==> config.mk <==
export PLATFORM = ihp-sg13g2
export DESIGN_NAME = tff_counter_bank
export DESIGN_NICKNAME = d
export VERILOG_FILES = /design/src/rtl/tff_counter_bank.sv
export SDC_FILE = /design/constraint.sdc
export NUM_CORES = 1
export LEC_CHECK = 0
export CAP_MARGIN = 20
export CORE_UTILIZATION = 25
export DETAILED_ROUTE_END_ITERATION = 10
export DONT_BUFFER_PORTS = 1
export HOLD_SLACK_MARGIN = 0.08
export PLACE_DENSITY = 0.43
export SLEW_MARGIN = 40
export SYNTH_ARGS = -nofsm -noshare
export SYNTH_HDL_FRONTEND = slang
export SYNTH_SLANG_ARGS = --single-unit
==> constraint.sdc <==
create_clock -name clk -period 1.35 [get_ports clk]
set_input_delay 0.27 -clock clk [delete_from_list [all_inputs] [get_ports clk]]
set_output_delay 0.27 -clock clk [all_outputs]
set_load 0.01 [all_outputs]
==> src/rtl/tff_counter_bank.sv <==
// WIDTH-bit T-FF register bank: raw toggle bank or modulo up/down counter with
// synchronous load, wrap/saturate limits, a terminal-event pulse and sticky overflow.
module tff_counter_bank #(
  parameter int unsigned WIDTH    = 8,
  parameter int unsigned MAX_VAL  = 255,
  parameter bit          SATURATE = 1'b0,
  parameter int unsigned RST_VAL  = 0
) (
  input  logic             clk,
  input  logic             rst,
  input  logic             en,
  input  logic [1:0]       mode,
  input  logic [WIDTH-1:0] t_vec,
  input  logic             load,
  input  logic [WIDTH-1:0] load_val,
  input  logic             clr_ovf,
  output logic [WIDTH-1:0] q,
  output logic             evt,
  output logic             ovf
);

  localparam logic [WIDTH-1:0] MaxV = WIDTH'(MAX_VAL);
  localparam logic [WIDTH-1:0] RstV = WIDTH'(RST_VAL);
  localparam logic [WIDTH-1:0] Zero = '0;
  localparam logic [WIDTH-1:0] One  = WIDTH'(1);

  localparam logic [1:0] ModeToggle = 2'b00;
  localparam logic [1:0] ModeUp     = 2'b01;
  localparam logic [1:0] ModeDown   = 2'b10;

  if (WIDTH < 1 || MAX_VAL < 1 || RST_VAL > MAX_VAL ||
      longint'(MAX_VAL) >= (longint'(1) << WIDTH)) begin : g_param_check
    $error("tff_counter_bank: illegal WIDTH/MAX_VAL/RST_VAL combination");
  end

  logic [WIDTH-1:0] q_next;
  logic             evt_next;
  logic             ovf_next;

  always_comb begin
    q_next   = q;
    evt_next = 1'b0;
    if (load) begin
      q_next = load_val;
    end else if (en) begin
      unique case (mode)
        ModeToggle: q_next = q ^ t_vec;
        ModeUp: begin
          if (q < MaxV) begin
            q_next = q + One;
          end else begin
            q_next   = SATURATE ? MaxV : Zero;
            evt_next = 1'b1;
          end
        end
        ModeDown: begin
          if (q == Zero) begin
            q_next   = SATURATE ? Zero : MaxV;
            evt_next = 1'b1;
          end else if (q > MaxV) begin
            // Out-of-range value (from load/toggle) snaps back to the ceiling silently.
            q_next = MaxV;
          end else begin
            q_next = q - One;
          end
        end
        default: q_next = q;
      endcase
    end
    ovf_next = (ovf & ~clr_ovf) | evt_next;
  end

  always_ff @(posedge clk or posedge rst) begin
    if (rst) begin
      q   <= RstV;
      evt <= 1'b0;
      ovf <= 1'b0;
    end else begin
      q   <= q_next;
      evt <= evt_next;
      ovf <= ovf_next;
    end
  end

endmodule

==> results.py, run 1 <==
metrics = {
    "global_routing": {
        "grtUsageTotal_pct": 4.44,
        "grt_pass1_vias": 909,
        "antenna_found_initial": 0,
        "grt_max_degree": 15,
        "grt_pass1_wl_um": 6590,
        "grt-ovfl-total": 0,
    },
    "cts": {
        "clock_latency_ns": 0.17,
        "cts.htree.levels": 1,
        "cts_hold_buf": 0,
        "clkTransAtPathRegs_ns": 0.05,
        "cts_tree": "done",
        "cts_setup_buffers": 0,
        "cts-root-buf": "buf_4",
        "cts.sinks": 10,
        "numCtsBuffers": 3,
        "cts_resized": 0,
        "clk_path_buf_depth": 2,
    },
    "power": {
        "irDropWorstVdd_v": 0.00265,
        "p_sw_mw": 0.193,
        "p_sw_share_pct": 24.7,
        "comb_power_share_pct": 21.9,
        "p_leak_nw": 300,
        "p_clk_share_pct": 19.5,
        "power_density_mw_per_mm2": 471,
        "seq_power_share_pct": 58.6,
        "internal_power_mw": 0.588,
    },
    "routing": {
        "drt_iter0_markers": 75,
        "drc": 0,
        "dr.pass1.iters": 4,
        "dr_wl_metal3_um": 1910,
        "wirelength_um": 4210,
        "wl_per_cell_um": 32.9,
        "wl_metal2_um": 2230,
        "metal4_length_um": 68,
        "via_count": 902,
        "ant_nets": 0,
        "vias_per_cell": 7.05,
    },
    "run_status": {
        "status": "finished, final reports clean",
    },
    "logic_synthesis": {
        "avgSynthCellArea_um2": 13.5,
        "syn-cell-area_mm2": 0.00168,
        "yosysWarnings": 1,
        "synth_cells": 124,
        "ys_seq_area_share_pct": 29.2,
        "syn_nets": 147,
        "ys_seq_elements": 10,
        "synthDistinctLibCells": 31,
    },
    "die": {
        "start_util_pct": 25.9,
        "die_y_um": 117,
        "dieArea_mm2": 0.0137,
        "rows": 21,
        "boundaryPins": 33,
        "taps": 0,
        "die_width_um": 117,
        "core_area_mm2": 0.00648,
    },
    "critical_path": {
        "cp_max_fo": 5,
        "crit_arrival_ns": 1.13,
        "rr_worst_depth": 5,
        "end_kind": "flip-flop",
        "critPathRequiredTime_ns": 1.40,
        "cp-start-kind": "flip-flop",
        "crit_type": "reg -> reg",
    },
    "final_layout": {
        "drive_gt1_share_pct": 7.81,
        "final_common_cell": "o21ai_1",
        "insertedDiodeCount": 0,
        "final_cell_mix": "o21ai_1, nand2_1, dfrbpq_1, a21oi_1, buf_1",
        "final_area_mm2": 0.00166,
        "nNetsFinal": 153,
        "syn_to_final_growth_pct": -1.08,
    },
    "timing": {
        "setup_viol": 0,
        "max_slew_margin_pct": 88.5,
        "slew_viol_final": 0,
        "fin_crit_sh_pct": 79.6,
        "grt_setup_unrepaired": "false",
        "drv_fanout": 0,
        "period_minus_slack_ns": 1.07,
        "hold_viol_final": 0,
        "max_slew.worst_pin.slew_ns": 0.288,
        "fin_setup_tns_ns": 0,
        "fmax_ghz": 0.931,
        "finClkSkew_ns": 0.00520,
    },
    "place": {
        "globalplace.congestion": 0.502,
        "dp.final_hpwl_um": 3360,
        "placed_area_mm2": 0.00161,
        "io_buffer_count": 0,
    },
    "worst_hold_path": {
        "hold_path.class": "in -> reg",
        "hold_depth": 1,
    },
    "job": {
        "maxCapViolations": 0,
    },
}
cells by family after synthesis:
| group | after synthesis | synth area share, % |
|---|---|---|
| xor gates and xnor gates | 5 | 4.33 |
| buffers and inverters | 14 | 9.42 |
| DFF | 10 | 29.2 |
| and+or+nand+nor | 60 | 34.6 |
| muxes | 4 | 4.33 |
| AOI/OAI and AO/OA | 31 | 18.1 |
worst max-delay path, cell delays in order (launching register included):
cell and delay, ns:
dfrbpq_1 0.21, nor3_1 0.27, nand3_1 0.17, or2_2 0.16
a21oi_2 0.07, nand2b_1 0.08
registers in the layout, indices dropped and copies added, names as in the netlist:
name and flops:
ovf 1, q 8, evt 1
synthesized netlist by cell type, drive strengths merged:
master / n / share of area [%]
nor2b: 6 / 3.7
and4: 1 / 0.97
and3: 4 / 3.0
xor2: 2 / 1.7
a21oi: 10 / 5.7
nand3: 5 / 2.7
xnor2: 3 / 2.6
or3: 4 / 3.1
mux2: 4 / 4.3
nand2b: 7 / 3.8
or2: 2 / 1.2
nor4: 2 / 1.3
inv: 7 / 2.3
o21ai: 16 / 8.7
nand4: 4 / 2.6
nand3b: 1 / 0.76
nand2: 10 / 4.3
and2: 1 / 0.54
a22oi: 3 / 1.9
buf: 7 / 7.1
a221oi: 2 / 1.7
dfrbpq: 10 / 29
nor2: 6 / 2.8
nor3: 7 / 3.8
cell type report:
type | count | area [um^2]
timing repair buffer | 8 | 58.1
fill | 483 | 4820
inverter | 7 | 38.1
sequential | 10 | 490
clock buffer | 3 | 43.5
multi-input combinational | 100 | 1030
power by group through the flow:
stage          clock network [mW]  logic (mW)  registers, mW
2_1_floorplan                   0       0.145          0.469
3_3_place_gp                    0       0.171          0.462
3_5_place_dp                    0       0.172          0.462
4_1_cts                     0.155       0.173          0.458
5_1_grt                     0.169       0.195          0.461
6_report                    0.153       0.171          0.458
per-layer routing:
| metal | GRT usage [%] | share of wire, % | up-vias |
|---|---|---|---|
| Metal5 | 0 | 0 | - |
| Metal4 | 0 | 1.6 | 0 |
| Metal3 | 6.61 | 45 | 20 |
| Metal2 | 11.9 | 53 | 423 |
| Metal1 | - | - | 459 |
final timing paths:
| kind | start | slack [ns] | to |
|---|---|---|---|
| min in group asynchronous | rst | 0.41 | q[3]$_DFFE_PP0P_ |
| min | load | 0.18 | q[0]$_DFFE_PP0P_ |
| min reg2reg | ovf$_DFF_PP0_ | 0.33 | ovf$_DFF_PP0_ |
| max in group asynchronous | rst | 0.75 | evt$_DFF_PP0_ |
| max reg2reg | q[0]$_DFFE_PP0P_ | 0.28 | ovf$_DFF_PP0_ |
| max | q[0]$_DFFE_PP0P_ | 0.28 | ovf$_DFF_PP0_ |
stage by stage:
stage | total power [mW] | util [%] | hold WS, ns | worst slack, ns | std cells
after global placement | 0.632 | 24.9 | 0.328 | 0.286 | 125
after floorplan | 0.614 | - | 0.299 | 0.357 | 124
final | 0.782 | 25.6 | 0.178 | 0.275 | 128
after CTS | 0.786 | 25.6 | 0.180 | 0.270 | 128
after detailed placement | 0.634 | 24.9 | 0.332 | 0.293 | 125
after global routing | 0.825 | 25.6 | 0.181 | 0.140 | 128
No activity file was read; power rests on OpenSTA's default activity.
==> run 2: changes to the inputs <==
--- a/config.mk
+++ b/config.mk
@@ -10,7 +10,7 @@
 export DETAILED_ROUTE_END_ITERATION = 10
 export DONT_BUFFER_PORTS = 1
 export HOLD_SLACK_MARGIN = 0.08
-export PLACE_DENSITY = 0.43
+export PLACE_DENSITY = 0.44
 export SLEW_MARGIN = 40
 export SYNTH_ARGS = -nofsm -noshare
 export SYNTH_HDL_FRONTEND = slang
==> constraint.sdc (replaced) <==
create_clock -name clk -period 0.9 [get_ports clk]
set_input_delay 0.18 -clock clk [delete_from_list [all_inputs] [get_ports clk]]
set_output_delay 0.18 -clock clk [all_outputs]
set_load 0.01 [all_outputs]
==> results.py, run 2 (synthesis gave the netlist of run 1 again) <==
metrics = {
    "die": {
        "taps": 0,
        "rows": 21,
        "boundaryPins": 33,
        "die_width_um": 117,
        "core_area_mm2": 0.00648,
        "start_util_pct": 25.9,
        "dieArea_mm2": 0.0137,
        "die_y_um": 117,
    },
    "final_layout": {
        "syn_to_final_growth_pct": 23.9,
        "drive_gt1_share_pct": 21.2,
        "reg.largest.list": "q: 8 flops, evt: 1 flops, ovf: 1 flops",
        "fin_cells": 165,
        "utilization_pct": 32.1,
        "largest_reg_flops": 8,
        "final_common_cell": "buf_1",
        "top_register": "q",
        "final_cell_mix": "buf_1, o21ai_1, inv_1, nand2_1, nand2b_1",
        "nNetsFinal": 189,
        "insertedDiodeCount": 0,
    },
    "routing": {
        "wl_metal2_um": 2640,
        "wl_per_cell_um": 28.0,
        "dr_wl_metal3_um": 1910,
        "via_count": 983,
        "drc": 0,
        "vias_per_cell": 5.96,
        "ant_nets": 0,
        "wirelength_um": 4620,
        "metal4_length_um": 76,
        "dr.pass1.iters": 4,
        "drt_iter0_markers": 52,
    },
    "cts": {
        "clkTransAtPathRegs_ns": 0.05,
        "cts-root-buf": "buf_4",
        "numCtsBuffers": 3,
        "cts.sinks": 10,
        "clock_latency_ns": 0.17,
        "clk_path_buf_depth": 2,
        "cts_tree": "done",
        "cts.htree.levels": 1,
    },
    "critical_path": {
        "path_buf_inv": 1,
        "crit_type": "reg -> reg",
        "crit_arrival_ns": 1.05,
        "critPathRequiredTime_ns": 0.95,
        "cp-start-kind": "flip-flop",
        "cp_num_cells": 6,
        "rr_worst_depth": 6,
        "slowest_stage": "dfrbpq_2",
        "path_cells": "buf_1, or3_2, o21ai_1, a21oi_2, o21ai_1, a22oi_1",
        "cp_max_fo": 5,
        "crit_top_cell": "o21ai_1",
        "end_kind": "flip-flop",
        "critPathTopFamily": "compound AO/OA/AOI/OAI gates",
        "slowest_delay_ns": 0.22,
    },
    "global_routing": {
        "gr-usage-metal4_pct": 0,
        "grtUsagemetal3_pct": 7.07,
        "grt_pass1_vias": 1023,
        "antenna_found_initial": 0,
        "grtUsageTotal_pct": 4.79,
        "grt-ovfl-total": 0,
        "gr-usage-metal2_pct": 12.8,
        "grt-busiest-layer": "Metal2",
        "grt_max_degree": 15,
        "grt_pass1_wl_um": 7220,
    },
    "worst_hold_path": {
        "hold_path.class": "in -> reg",
        "hold_depth": 1,
    },
    "power": {
        "power_density_mw_per_mm2": 635,
        "p_leak_nw": 278,
        "irDropWorstVdd_v": 0.00322,
    },
    "timing": {
        "drv_fanout": 0,
        "setup_viol": 8,
        "grt_setup_unrepaired": "true",
        "fin_crit_sh_pct": 111,
        "setup_ws_ns": -0.0989,
        "period_minus_slack_ns": 0.999,
        "finClkSkew_ns": 0.00423,
        "max_slew.worst_pin.slew_ns": 0.200,
        "fin_setup_tns_ns": -0.399,
        "hold_viol_final": 0,
        "max_slew_margin_pct": 92.0,
        "slew_viol_final": 0,
        "fmax_ghz": 1.00,
    },
    "place": {
        "placed_cells": 148,
        "dp.final_hpwl_um": 3530,
        "globalplace.congestion": 0.490,
        "io_buffer_count": 0,
    },
    "job": {
        "maxCapViolations": 0,
    },
    "run_status": {
        "violations": "setup timing",
        "status": "finished, violations left",
    },
}
==> run 2: changes by cell type in the layout (fill, tap and decap cells not counted), moves of 4 or more <==
cell | before | now
buf_1 | 8 | 38
dfrbpq_1 | 10 | 4
dfrbpq_2 | 0 | 6
nor3_1 | 7 | 3
nor3_2 | 0 | 4
==> run 2: through the flow <==
step | setup WS [ns] | power [mW] | instance area, um^2 | hold slack [ns]
finish | -0.0989 | 1.32 | 2080 | 0.0836
global route | -0.163 | 1.40 | 2080 | 0.0906
CTS | -0.0893 | 1.30 | 2010 | 0.0863
detailed placement | -0.0955 | 1.01 | 1850 | 0.272
global placement | -0.0714 | 1.01 | 1850 | 0.278
floorplan | -0.0629 | 0.940 | 1720 | 0.279
==> run 2: worst reg2reg max path, stage by stage (launching register included) <==
cell and delay, ns:
dfrbpq_2 0.22, buf_1 0.09, or3_2 0.18, o21ai_1 0.13
a21oi_2 0.08, o21ai_1 0.11, a22oi_1 0.07
==> run 2: path summary, 6_finish.rpt <==
check	start	to	slack, ns
min in group asynchronous	rst	q[3]$_DFFE_PP0P_	0.28
worst min register to register	ovf$_DFF_PP0_	ovf$_DFF_PP0_	0.34
worst max-delay path	q[4]$_DFFE_PP0P_	q[6]$_DFFE_PP0P_	-0.1
max in group asynchronous	rst	q[6]$_DFFE_PP0P_	0.50
worst max register to register	q[4]$_DFFE_PP0P_	q[6]$_DFFE_PP0P_	-0.1
worst min-delay path	load	q[0]$_DFFE_PP0P_	0.08
==> run 2: power breakdown <==
| group | switching [mW] | internal, mW | total, mW |
|---|---|---|---|
| Clock | 0.112 | 0.135 | 0.248 |
| Combinational | 0.181 | 0.188 | 0.369 |
| Sequential | 0.0436 | 0.659 | 0.703 |
| Total | 0.337 | 0.983 | 1.32 |
==> run 2: cell type report <==
| type | instances | area, um^2 |
|---|---|---|
| Timing Repair Buffer | 44 | 381 |
| Fill cell | 468 | 4400 |
| Clock buffer | 4 | 50.8 |
| Multi-Input combinational cell | 100 | 1110 |
| Sequential cell | 10 | 501 |
| Inverter | 7 | 38.1 |
==> run 2: metal layers <==
metal	part of all wire, %	vias to the layer above
Metal2	57	432
Metal4	1.6	0
Metal5	0	-
Metal1	-	535
Metal3	41	16
==> run 2: repair_timing <==
item | 4_1_cts | 5_1_grt
pin swaps | 20 | 6
hold buffers | 0 | 0
setup buffers | 10 | 5
setup endpoints to repair | 9 | 9
gates resized for setup | 10 | 5
==> run 3: changes to the inputs <==
--- a/config.mk
+++ b/config.mk
@@ -11,6 +11,9 @@
 export DONT_BUFFER_PORTS = 1
 export HOLD_SLACK_MARGIN = 0.08
 export PLACE_DENSITY = 0.44
+export RECOVER_POWER = 100
+export REMOVE_ABC_BUFFERS = 1
+export SETUP_SLACK_MARGIN = 0.05
 export SLEW_MARGIN = 40
 export SYNTH_ARGS = -nofsm -noshare
 export SYNTH_HDL_FRONTEND = slang
==> results.py, run 3 (synthesis gave the netlist of run 1 again) <==
metrics = {
    "run_status": {
        "status": "finished, violations left",
        "violations": "setup timing",
    },
    "critical_path": {
        "end_kind": "flip-flop",
        "path_buf_inv": 1,
        "slowest_delay_ns": 0.21,
        "crit_arrival_ns": 1.06,
        "critPathTopFamily": "compound AO/OA/AOI/OAI gates",
        "critPathRequiredTime_ns": 0.95,
        "crit_top_cell": "o21ai_1",
        "cp_max_fo": 7,
        "crit_type": "reg -> reg",
        "path_cells": "or3_1, buf_1, o21ai_1, a21oi_1, o21ai_1, a22oi_1",
        "rr_worst_depth": 6,
        "cp-start-kind": "flip-flop",
        "cp_num_cells": 6,
        "slowest_stage": "dfrbpq_2",
    },
    "die": {
        "dieArea_mm2": 0.0137,
        "boundaryPins": 33,
        "die_y_um": 117,
        "taps": 0,
        "rows": 21,
        "start_util_pct": 25.9,
        "die_width_um": 117,
        "core_area_mm2": 0.00648,
    },
    "cts": {
        "cts_tree": "done",
        "cts_hold_buf": 0,
        "cts.htree.levels": 1,
        "clock_latency_ns": 0.17,
        "clk_path_buf_depth": 2,
        "cts.sinks": 10,
        "clkTransAtPathRegs_ns": 0.04,
        "cts-root-buf": "buf_4",
        "numCtsBuffers": 3,
    },
    "routing": {
        "wl_metal2_um": 2600,
        "dr.pass1.iters": 4,
        "drc": 0,
        "wl_per_cell_um": 29.4,
        "wirelength_um": 4790,
        "dr_wl_metal3_um": 2150,
        "dr.max_layer_used": "Metal4",
        "metal4_length_um": 39,
        "ant_nets": 0,
        "via_count": 1002,
        "vias_per_cell": 6.15,
        "drt_iter0_markers": 47,
    },
    "timing": {
        "setup_ws_ns": -0.113,
        "drv_fanout": 0,
        "finClkSkew_ns": 0.00547,
        "period_minus_slack_ns": 1.01,
        "hold_slack_ns": 0.0973,
        "fmax_ghz": 0.987,
        "setup_viol": 8,
        "fin_crit_sh_pct": 113,
        "slew_viol_final": 0,
        "max_slew.worst_pin.slew_ns": 0.254,
        "grt_setup_unrepaired": "true",
        "hold_viol_final": 0,
        "max_slew_margin_pct": 89.9,
    },
    "final_layout": {
        "reg.largest.list": "q: 8 flops, evt: 1 flops, ovf: 1 flops",
        "insertedDiodeCount": 0,
        "final_cell_mix": "buf_1, o21ai_1, nand2_1, a21oi_1, nand2b_1",
        "utilization_pct": 31.2,
        "largest_reg_flops": 8,
        "nNetsFinal": 188,
        "fin_cells": 163,
        "top_register": "q",
        "drive_gt1_share_pct": 18.4,
        "syn_to_final_growth_pct": 20.7,
        "final_common_cell": "buf_1",
        "fill_cells": 455,
    },
    "place": {
        "globalplace.congestion": 0.477,
        "dp.final_hpwl_um": 3820,
        "placed_cells": 154,
        "io_buffer_count": 0,
    },
    "power": {
        "finalPower_mw": 1.30,
        "comb_power_share_pct": 28.7,
        "power_density_mw_per_mm2": 644,
        "p_sw_share_pct": 25.7,
        "p_sw_mw": 0.335,
        "internal_power_mw": 0.967,
        "irDropWorstVdd_v": 0.00568,
        "seq_power_share_pct": 54.0,
        "p_leak_nw": 283,
        "p_clk_share_pct": 17.3,
    },
    "global_routing": {
        "grt-ovfl-total": 0,
        "grt_pass1_vias": 1023,
        "antenna_found_initial": 0,
        "grtUsageTotal_pct": 4.82,
        "grt_max_degree": 15,
        "grt_pass1_wl_um": 7240,
    },
    "worst_hold_path": {
        "hold_depth": 1,
        "hold_path.class": "in -> reg",
    },
    "job": {
        "maxCapViolations": 0,
    },
}
run 3: final timing paths:
path | startpoint | end | slack [ns]
worst max-delay path | q[1]$_DFFE_PP0P_ | q[6]$_DFFE_PP0P_ | -0.11
worst max register to register | q[1]$_DFFE_PP0P_ | q[6]$_DFFE_PP0P_ | -0.11
max in group asynchronous | rst | q[5]$_DFFE_PP0P_ | 0.40
worst min-delay path | load | q[0]$_DFFE_PP0P_ | 0.1
min in group asynchronous | rst | evt$_DFF_PP0_ | 0.18
worst min register to register | ovf$_DFF_PP0_ | ovf$_DFF_PP0_ | 0.35
run 3: repair_timing:
item,CTS,global route
gates resized for setup,13,9
hold endpoints to repair,0,0
setup buffers,4,2
pin swaps,9,12
setup endpoints to repair,10,9
run 3: area by class of cell:
class	instances	area [um^2]	area share, %
flip-flops and latches	10	501	24.8
inverters	7	43.5	2.15
clock buffers	3	43.5	2.15
multi-input cells	100	1080	53.3
repair buffers	43	357	17.7
run 3: power by group through the flow:
stage / Clock (mW) / Combinational [mW] / Sequential, mW
5_1_grt: 0.256 / 0.410 / 0.708
6_report: 0.225 / 0.374 / 0.704
2_1_floorplan: 0 / 0.161 / 0.713
3_3_place_gp: 0 / 0.316 / 0.693
3_5_place_dp: 0 / 0.315 / 0.695
4_1_cts: 0.230 / 0.345 / 0.698
run 3: metrics by stage:
stage	TNS, ns	cell area [um^2]	setup slack (ns)
after floorplan	-0.330	1560	-0.0906
after global placement	-0.990	1830	-0.185
after detailed placement	-1.16	1830	-0.209
after CTS	-0.531	1950	-0.0965
after global routing	-1.13	2020	-0.171
final	-0.673	2020	-0.113
run 3: layer usage:
metal	global-route usage, %	vias to the layer above
Metal1	-	527
Metal2	11.9	469
Metal3	7.88	6
Metal4	0	0
Metal5	0	-
